<file path="src/rtl/decoder_seq.sv">
// Registered binary-to-LED decoder: one-hot DECODE, THERMO bar, prescaled SCAN walker, HOLD.
// Optional sticky out-of-range flag built only when DECODER_SEQ_ERR_EN is defined.
module decoder_seq #(
  parameter int W_IN     = 4,
  parameter int W_OUT    = 16,
  parameter int SCAN_DIV = 25_000_000
) (
  input  logic              clk,
  input  logic              rst,
  input  logic              in_valid,
  input  logic [W_IN-1:0]   in_code,
  input  logic [1:0]        mode,
  output logic [W_OUT-1:0]  out,
  output logic              out_strobe,
  output logic              err
);

  localparam int PRE_W = (SCAN_DIV > 1) ? $clog2(SCAN_DIV) : 1;
  localparam int POS_W = $clog2(W_OUT);

  localparam logic [PRE_W-1:0] PRE_LAST = PRE_W'(SCAN_DIV - 1);
  localparam logic [POS_W-1:0] POS_LAST = POS_W'(W_OUT - 1);
  localparam logic [W_OUT-1:0] FIRST_LED = W_OUT'(1);

  localparam logic [1:0] MODE_DECODE = 2'b00;
  localparam logic [1:0] MODE_THERMO = 2'b01;
  localparam logic [1:0] MODE_SCAN   = 2'b10;
  localparam logic [1:0] MODE_HOLD   = 2'b11;

  logic [1:0]       mode_q, mode_d;
  logic [W_OUT-1:0] out_q, out_d;
  logic             strobe_q, strobe_d;
  logic [PRE_W-1:0] pre_q, pre_d;
  logic [POS_W-1:0] pos_q, pos_d;

  logic             mode_chg;
  logic [POS_W-1:0] pos_next;
  logic [W_OUT-1:0] dec_vec;
  logic [W_OUT-1:0] thermo_vec;
  logic [W_OUT-1:0] scan_vec;

`ifdef DECODER_SEQ_ERR_EN
  localparam logic [W_IN:0] W_OUT_EXT = (W_IN + 1)'(W_OUT);

  logic err_q, err_d;
  logic oor;

  assign oor = ({1'b0, in_code} >= W_OUT_EXT);
`endif

  // Codes at or above W_OUT match no decode line and light every thermo line.
  always_comb begin
    dec_vec    = '0;
    thermo_vec = '0;
    for (int i = 0; i < W_OUT; i++) begin
      dec_vec[i]    = (in_code == W_IN'(i));
      thermo_vec[i] = (in_code >= W_IN'(i));
    end
  end

  always_comb begin
    pos_next = (pos_q == POS_LAST) ? '0 : pos_q + 1'b1;
    scan_vec = '0;
    for (int i = 0; i < W_OUT; i++) begin
      scan_vec[i] = (pos_next == POS_W'(i));
    end
  end

  always_ff @(posedge clk) begin
    if (rst) begin
      mode_q   <= MODE_DECODE;
      out_q    <= '0;
      strobe_q <= 1'b0;
      pre_q    <= '0;
      pos_q    <= '0;
    end else begin
      mode_q   <= mode_d;
      out_q    <= out_d;
      strobe_q <= strobe_d;
      pre_q    <= pre_d;
      pos_q    <= pos_d;
    end
  end

`ifdef DECODER_SEQ_ERR_EN
  always_ff @(posedge clk) begin
    if (rst) begin
      err_q <= 1'b0;
    end else begin
      err_q <= err_d;
    end
  end
`endif

  // The incoming mode, not the registered one, selects the write source this cycle.
  always_comb begin
    mode_d   = mode;
    mode_chg = (mode != mode_q);
    out_d    = out_q;
    strobe_d = 1'b0;
    pre_d    = pre_q;
    pos_d    = pos_q;
`ifdef DECODER_SEQ_ERR_EN
    err_d    = err_q;
`endif

    if (mode_chg) begin
      pre_d = '0;
      pos_d = '0;
    end

    case (mode)
      MODE_DECODE, MODE_THERMO: begin
        if (in_valid) begin
          out_d    = (mode == MODE_DECODE) ? dec_vec : thermo_vec;
          strobe_d = 1'b1;
`ifdef DECODER_SEQ_ERR_EN
          if (oor) begin
            err_d = 1'b1;
          end
`endif
        end
      end
      MODE_SCAN: begin
        if (mode_chg) begin
          out_d    = FIRST_LED;
          strobe_d = 1'b1;
        end else if (pre_q == PRE_LAST) begin
          pre_d    = '0;
          pos_d    = pos_next;
          out_d    = scan_vec;
          strobe_d = 1'b1;
        end else begin
          pre_d = pre_q + 1'b1;
        end
      end
      default: begin
      end
    endcase
  end

  always_comb begin
    out        = out_q;
    out_strobe = strobe_q;
`ifdef DECODER_SEQ_ERR_EN
    err        = err_q;
`else
    err        = 1'b0;
`endif
  end

endmodule

</file>
<file path="config.mk">
export PLATFORM = asap7
export DESIGN_NAME = decoder_seq
export DESIGN_NICKNAME = d
export VERILOG_FILES = /design/src/rtl/decoder_seq.sv
export SDC_FILE = /design/constraint.sdc
export NUM_CORES = 1
export LEC_CHECK = 0
export BUFFER_PORTS_ARGS = -buffer_cell BUFx3_ASAP7_75t_R
export CAP_MARGIN = 5
export CORE_MARGIN = 1.5
export CORE_UTILIZATION = 60
export CORNER = BC
export DETAILED_ROUTE_END_ITERATION = 10
export PLACE_DENSITY = 0.82
export SYNTH_ARGS = -nofsm -noshare
export SYNTH_HDL_FRONTEND = slang
export SYNTH_SLANG_ARGS = --single-unit
</file>
<file path="constraint.sdc">
# times in ps, capacitances in fF
create_clock -name clk -period 280 [get_ports clk]
set_clock_uncertainty 10 [all_clocks]
set_input_delay 28 -clock clk [delete_from_list [all_inputs] [get_ports clk]]
set_output_delay 28 -clock clk [all_outputs]
set_load 2 [all_outputs]
</file>
* Word-level counts from Yosys, hierarchy flattened *
Index checks and enable logic that the tools add are counted.

storage, ports and cells
  register bits = 48
  latch bits = 0
  memory bits (writable) = 0
  bits in read-only memories = 0
  input port bits = 9
  output and inout bits = 18
  logic and storage cells = 83
  memories = 0

operators by class
  $add $sub $neg = 2
  multipliers = 0
  divide/modulo/power cells = 0
  order comparisons = 15
  equal/unequal tests = 37
  shifts and indexed selects = 0
  muxes and demuxes = 18
  bitwise operators = 0
  reduce and logical (&&, ||, !) cells = 6

operator list
  kind                     number
  $mux W25                 4
  $eq A4 B4 Y1 const B     17
  $mux W16                 4
  $eq A4 B3 Y1 const B     8
  $ge A4 B4 Y1 const B     8
  $pmux W16 S2             1
  $add A25 B1 Y25 const B  1
  $eq A25 B25 Y1 const B   1
  $mux W4                  5
  $eq A4 B2 Y1 const B     4
  $ge A4 B3 Y1 const B     4
  $eq A4 B1 Y1 const B     2
  $ge A4 B2 Y1 const B     2
  $logic_not A4 Y1         2
  $add A4 B1 Y4 const B    1
  $ge A4 B1 Y1 const B     1
  $mux W1                  3
  $ne A3 B3 Y1 const B     1
  $reduce_and A3 Y1        1
  $eq A2 B1 Y1 const B     1
  $eq A2 B2 Y1 const B     1
  $logic_not A2 Y1         1
  $ne A2 B2 Y1             1
  $ne A2 B2 Y1 const B     1
  other kinds (3)          3

* Depth between registers and ports, before layout *
Gate-level depths: netlist of the first run.

  depth in word-level cells = 6
  gate-level depth with buffers = 9
  mapped depth without buffers = 6

* Worst setup path before layout of the first run *
No wires, ideal clock.

  path kind = reg2reg
  start = register pre_q[11]
  end = register out_q[11] (netlist: out[11])
  setup time = 15.2 ps
  arrival time = 223.7 ps
  data required time = 254.8 ps
  slack = 31.1 ps
  stages on the path, launching flop included = 9
  buffers on the path = 2
  clock period less this slack = 248.9 ps
  cell sequence = DFFHQNx1 -> OR4x1 -> OR4x1 -> OR4x1 -> AO22x2 -> BUFx6f -> BUFx6f -> NAND2x1 -> OA211x2

on the way
  word-level cells in the longest chain between the ends = 3

ends and longest elaborated chain
  item                         line  source
  start: declaration           33    logic [PRE_W-1:0] pre_q, pre_d;
  start signal: assignment     80    pre_q <= pre_d;
  $eq A25 B25 Y1               128   end else if (pre_q == PRE_LAST) begin
  $ne A3 B3 Y1 (no line)       n/a
  $reduce_and A3 Y1 (no line)  n/a
  end signal: assignment       78    out_q <= out_d;
  end: declaration             31    logic [W_OUT-1:0] out_q, out_d;

Every way passes these cells.
A chain may end at the register's enable or synchronous reset.

* Worst setup path after layout of the first run *
  start = register pre_q[1]
  end = register out_q[4] (netlist: out[4])

Same word-level chain as after synthesis.

==> flow_summary_export.csv, run 1 <==
group,metric,value,unit
timing,setup_viol,0,
cells_and_area,layout_common_cells,"DFFHQNx1, INVx1, BUFx3",
routing,drc,0,
cells_and_area,fin_util,66.58,%
cells_and_area,multi_input_area,23.08,µm²
logic_synthesis,synth.yosys.warnings,1,
die,start_util,61.53,%
cells_and_area,area_growth,8.215,%
timing,hold_slack,1.200,ps
clock_network,clk_path_buf_depth,2,
routing,drtIter0Drc,125,
global_routing,grt_max_degree,27,
timing,worstMarginPinSlew,77.44,ps
critical_path,required,304,ps
timing,rsz0062_at_grt,"no",
timing,fin_crit,266.7,ps
power_and_ir_drop,powerDensity,10970,nW/µm²
logic_synthesis,synth_area_per_cell,0.1193,µm²
cells_and_area,ff_latch_area,14.00,µm²
timing,post-route-period-util,95.26,%
critical_path,crit_chain,"OR4x1 > OR2x2 > OR4x1 > AO22x2 > BUFx6f > NAND2x1 > OA211x2",
clock_network,cts_tree,"built",
place,place_inst,412,
run,drv_cap,0,
cells_and_area,layout.cells.non_filler,424,
logic_synthesis,ys_seq_area_share,33.99,%
clock_network,clockRootBuffer,"BUFx2",
routing,vias,3121,
routing,ant_nets,0,
power_and_ir_drop,p_leak,27.30,nW
cells_and_area,final_nets,372,
cells_and_area,num-fill-cells,369,
die,fp.dieW,11.28,µm
critical_path,path_max_fanout,26,
global_routing,grt_first_pass_wirelength,1219,µm
place,io_buffers,25,
logic_synthesis,ys_seq_elements,48,
timing,fin_ws,13.28,ps
die,io_pins,27,
critical_path,slowest_delay,52,ps
clock_network,cts.clk_slew.worst_paths,37,ps
die,die_h,11.28,µm
cells_and_area,layout_commonest_cell,"DFFHQNx1",
clock_network,clk_latency,44,ps
clock_network,cts_inserted_buffers,5,
routing,wirelength,732,µm
cells_and_area,fin_area,44.56,µm²
place,hpwl,542.3,µm
cells_and_area,layout-drive-gt1-share,30.49,%
critical_path,cpMostUsedCell,"OR4x1",
critical_path,startpoint_type,"flip-flop",
critical_path,path_class,"flip-flop to flip-flop",
critical_path,crit_slowest_cell,"DFFHQNx1",
critical_path,end_kind,"flip-flop",
global_routing,use_m3,13.16,%
routing,avgViaCountPerCell,7.361,
routing,drt_pre_antenna_iters,4,
global_routing,use_m2,18.68,%
timing,slew_violations,0,
timing,fin_tns_setup,0,ps
routing,wl_per_cell,1.726,µm
clock_network,cts.sink_count,48,
timing,final-hold-violation-count,0,
run_status,status,"complete, no violations",
power_and_ir_drop,p_total,0.4889,mW
logic_synthesis,syn_area,41.17,µm²
cells_and_area,antenna_cells,0,
place,post-place-ws,19.61,ps
global_routing,grt_pass1_vias,2666,
logic_synthesis,synth.distinct_cells,29,
power_and_ir_drop,ir_drop,0.003385,V
clock_network,htree_levels,2,
die,placeableCoreArea,66.92,µm²
logic_synthesis,netlist_instances,345,
timing,slew_headroom,75.80,%
place,place_area,43.61,µm²
die,die-area,127.3,µm²
min_path,worstHoldPathType,"input pin to flip-flop",
logic_synthesis,synth_fp_nets,354,
die,num_rows,30,
critical_path,arrival,291,ps
place,place_congestion,0.5311,
timing,fmax,3749,MHz
clock_network,cts_setup_buffers,0,
global_routing,grt.busiest_layer,"M2",
global_routing,gr-total-overflow,0,
global_routing,grt_util_all_layers,7.255,%
global_routing,grt_use_m4,1.959,%
-- kinds of logic (layout without fill, tap and decap cells) --
family,Yosys count,after routing,synth area share (%)
xor+xnor,9,9,3.506
simple gates,134,134,29.67
other cells,1,1,0.1062
buf+inv,67,86,9.844
flops,48,48,33.99
compound gates,86,86,22.88
-- cells in the mapped netlist (all sizes together) --
| master | instances | area [µm²] |
|---|---|---|
| TIELO | 1 | 0.04374 |
| AOI21 | 8 | 0.9331 |
| AO221 | 2 | 0.2916 |
| AO222 | 2 | 0.3499 |
| DFFHQN | 48 | 14.00 |
| OR2 | 9 | 0.7873 |
| XNOR2 | 2 | 0.3208 |
| OR3 | 19 | 1.662 |
| AND5 | 4 | 0.4666 |
| XOR2 | 7 | 1.123 |
| BUF | 26 | 2.260 |
| OA21 | 6 | 0.6124 |
| AND2 | 18 | 1.575 |
| OAI21 | 9 | 1.050 |
| NAND2 | 27 | 2.362 |
| AND4 | 2 | 0.2041 |
| AOI211 | 1 | 0.1750 |
| NOR2 | 18 | 1.575 |
| OR4 | 16 | 1.633 |
| OR5 | 4 | 0.4666 |
| AO21 | 27 | 2.362 |
| AO22 | 1 | 0.1458 |
| AND3 | 17 | 1.487 |
| INV | 41 | 1.793 |
| AO32 | 9 | 1.050 |
| OA211 | 21 | 2.449 |
-- critical path: cells and delay by family (launching register included) --
kind	cells	cell delay, ps
AO/OA/AOI/OAI	2	51
buffers and inverters	1	24
flip-flops	1	52
AND/OR/NAND/NOR	4	113
-- sequential cells by signal, indices dropped and copies added (netlist names) --
signal and cells:
pre_q 25, mode_q 2, pos_q 4, out 16, out_strobe 1
-- layer usage --
metal	vias up	wire length [µm]
M2	1665	312
M3	203	336
M6	0	0
M7	-	0
M1	1234	-
M4	19	71
M5	0	12
-- what timing repair did --
action	CTS	global route
endpoints found under the hold margin	7	0
resized for setup	0	0
hold buffers	4	0
-- area by class of cell --
class | instances | area share, %
flip-flops and latches | 48 | 31.41
clock buffers | 6 | 1.080
repair buffers | 37 | 7.264
clock inverters | 2 | 0.3927
inverters | 41 | 4.025
tie cells | 1 | 0.09817
multi-input cells | 229 | 51.80
well taps | 60 | 3.927
-- final timing paths --
check | from | to | slack, ps | cells past startpoint
worst max-delay path | pre_q[1]$_SDFF_PP0_ | out[4]$_SDFFE_PP0P_ | 13 | 7
worst min-delay path | mode[0] | mode_q[0]$_SDFF_PP0_ | 1 | 2
worst min register to register | pre_q[21]$_SDFF_PP0_ | pre_q[21]$_SDFF_PP0_ | 30 | 1
worst max register to register | pre_q[1]$_SDFF_PP0_ | out[4]$_SDFFE_PP0P_ | 13 | 7
-- power breakdown --
part           internal (mW)  total [mW]  switching [mW]
Combinational         0.0424      0.0859          0.0434
Sequential             0.268       0.274         0.00618
Clock                 0.0386       0.129          0.0906
Total                  0.349       0.489           0.140
No activity file was read; power rests on OpenSTA's default activity.
==> run 2, diff against run 1 <==
- SETUP_SLACK_MARGIN: default -> 15.0
==> run 2 against run 1 <==
  * Global-route usage stayed put
  * Routed wire length is 1.2% higher
  * First-iteration DRC count is 6.4% lower
  * Die area stayed put
  * Non-clock buffer count is 8 higher
  * Flip-flop and latch count stayed put
  * Setup slack better by 8.0 ps
==> flow_summary_export.csv, run 2 (synthesized netlist as in run 1, its figures left out) <==
group,metric,value,unit
run_status,status,"complete, no violations",
die,fp.dieW,11.28,µm
critical_path,path_max_fanout,26,
cells_and_area,antenna_cells,0,
critical_path,crit_chain,"OR4x1 > OR4x1 > OR4x1 > AO22x2 > BUFx6f > NAND2x1 > OA211x2",
power_and_ir_drop,power.internal,0.3503,mW
routing,drtIter0Drc,117,
clock_network,htree_levels,2,
routing,wirelength,741,µm
timing,setup_viol,0,
critical_path,crit_slowest_cell,"DFFHQNx1",
power_and_ir_drop,p_leak,28.30,nW
cells_and_area,layout_commonest_cell,"DFFHQNx1",
cells_and_area,final_nets,380,
global_routing,grt_util_all_layers,7.255,%
die,num_rows,30,
clock_network,cts_inserted_buffers,5,
critical_path,startpoint_type,"flip-flop",
critical_path,slowest_delay,47,ps
routing,drt_pre_antenna_iters,4,
cells_and_area,layout_common_cells,"DFFHQNx1, INVx1, BUFx3",
global_routing,grt_max_degree,27,
cells_and_area,layout.cells.non_filler,432,
place,post-place-ws,19.61,ps
critical_path,cpMostUsedCell,"OR4x1",
power_and_ir_drop,powerDensity,10830,nW/µm²
power_and_ir_drop,ir_drop,0.003245,V
timing,fin_crit,258.7,ps
global_routing,grt_pass1_vias,2666,
routing,avgViaCountPerCell,7.243,
cells_and_area,layout-drive-gt1-share,31.99,%
clock_network,clockRootBuffer,"BUFx2",
power_and_ir_drop,clock_power_share,26.2,%
timing,fin_tns_setup,0,ps
global_routing,grt_first_pass_wirelength,1219,µm
timing,fin_ws,21.26,ps
die,start_util,61.53,%
cells_and_area,largest_reg_flops,25,
power_and_ir_drop,p_total,0.4901,mW
clock_network,cts.clk_slew.worst_paths,34,ps
power_and_ir_drop,p_comb_share,18.0,%
place,io_buffers,25,
die,placeableCoreArea,66.92,µm²
critical_path,path_delay_family,"simple AND/OR/NAND/NOR gates",
timing,fmax,3865,MHz
routing,ant_nets,0,
place,hpwl,542.3,µm
place,place_congestion,0.5311,
min_path,worstHoldPathType,"input pin to flip-flop",
critical_path,end_kind,"flip-flop",
timing,post-route-period-util,92.41,%
cells_and_area,fin_util,67.63,%
clock_network,cts.sink_count,48,
timing,final-hold-violation-count,0,
routing,drc,0,
power_and_ir_drop,pwr-share-seq,55.9,%
critical_path,required,304,ps
cells_and_area,top_register,"pre_q",
critical_path,path_class,"flip-flop to flip-flop",
critical_path,arrival,283,ps
timing,slew_violations,0,
timing,rsz0062_at_grt,"no",
timing,slew_headroom,74.61,%
clock_network,clk_latency,44,ps
run,drv_cap,0,
power_and_ir_drop,switching_share,28.52,%
cells_and_area,multi_input_area,23.08,µm²
routing,wl_per_cell,1.715,µm
routing,vias,3129,
place,place_inst,412,
clock_network,clk_path_buf_depth,2,
cells_and_area,area_growth,9.915,%
cells_and_area,num-fill-cells,369,
die,io_pins,27,
die,die-area,127.3,µm²
cells_and_area,ff_latch_area,14.00,µm²
die,die_h,11.28,µm
global_routing,gr-total-overflow,0,
critical_path,cp.buffers_inverters,1,
clock_network,cts_tree,"built",
power_and_ir_drop,power_switching,0.1398,mW
timing,worstMarginPinSlew,81.26,ps
[run 2: cell types whose count changed in the layout (fill, tap and decap cells not counted)]
cell / previous run / this run
BUFx3: 32 / 40
[run 2: what timing repair did]
action / in CTS / in global routing
hold endpoints to repair: 7 / 0
hold buffers: 4 / 0
setup buffers: 0 / 8
endpoints found under the setup margin: 0 / 14
resized for setup: 0 / 0
[run 2: final timing paths]
kind                             start              endpoint  slack, ps  depth (start not counted)
setup / recovery  pre_q[13]$_SDFF_PP0_   out[4]$_SDFFE_PP0P_         21                          7
hold reg to reg   pre_q[18]$_SDFF_PP0_  pre_q[18]$_SDFF_PP0_         30                          1
hold / removal                 mode[0]  mode_q[0]$_SDFF_PP0_          1                          2
setup reg to reg  pre_q[13]$_SDFF_PP0_   out[4]$_SDFFE_PP0P_         21                          7
[run 2: cell type report]
cell class                      count  share of cell area (%)
Multi-Input combinational cell    229                   51.00
Sequential cell                    48                   30.93
Timing Repair Buffer               45                   8.698
Inverter                           41                   3.963
Tap cell                           60                   3.866
Clock buffer                        6                   1.063
Clock inverter                      2                  0.3866
Tie cell                            1                 0.09665
[run 2: routing by layer]
metal	part of all wire (%)	vias to the layer above	GRT usage, %	wire length, µm
M1	-	1250	-	-
M2	43	1666	18.68	319
M3	46	198	13.16	342
M4	9.2	15	1.959	68
M5	1.5	0	1.494	11
M6	0	0	0	0
M7	0	-	0	0
[run 2: through the flow]
step | hold WS (ps) | area (µm²)
3_5_place_dp | 28.77 | 43.61
4_1_cts | 1.388 | 44.56
3_3_place_gp | 27.57 | 43.61
5_1_grt | 0.05892 | 45.26
2_1_floorplan | 26.66 | 41.17
6_report | 1.011 | 45.26
[run 2: worst register-to-register path, stage by stage (launching register included)]
cell and delay (ps):
DFFHQNx1 47, OR4x1 35, OR4x1 31, OR4x1 37
AO22x2 30, BUFx6f 23, NAND2x1 17, OA211x2 20
[run 2: power groups by stage]
stage	Combinational (mW)	Sequential [mW]	Clock, mW
finish	0.0881	0.274	0.128
detailed placement	0.0847	0.284	0
CTS	0.0861	0.274	0.129
global route	0.0920	0.274	0.136
floorplan	0.0708	0.283	0
global placement	0.0837	0.284	0
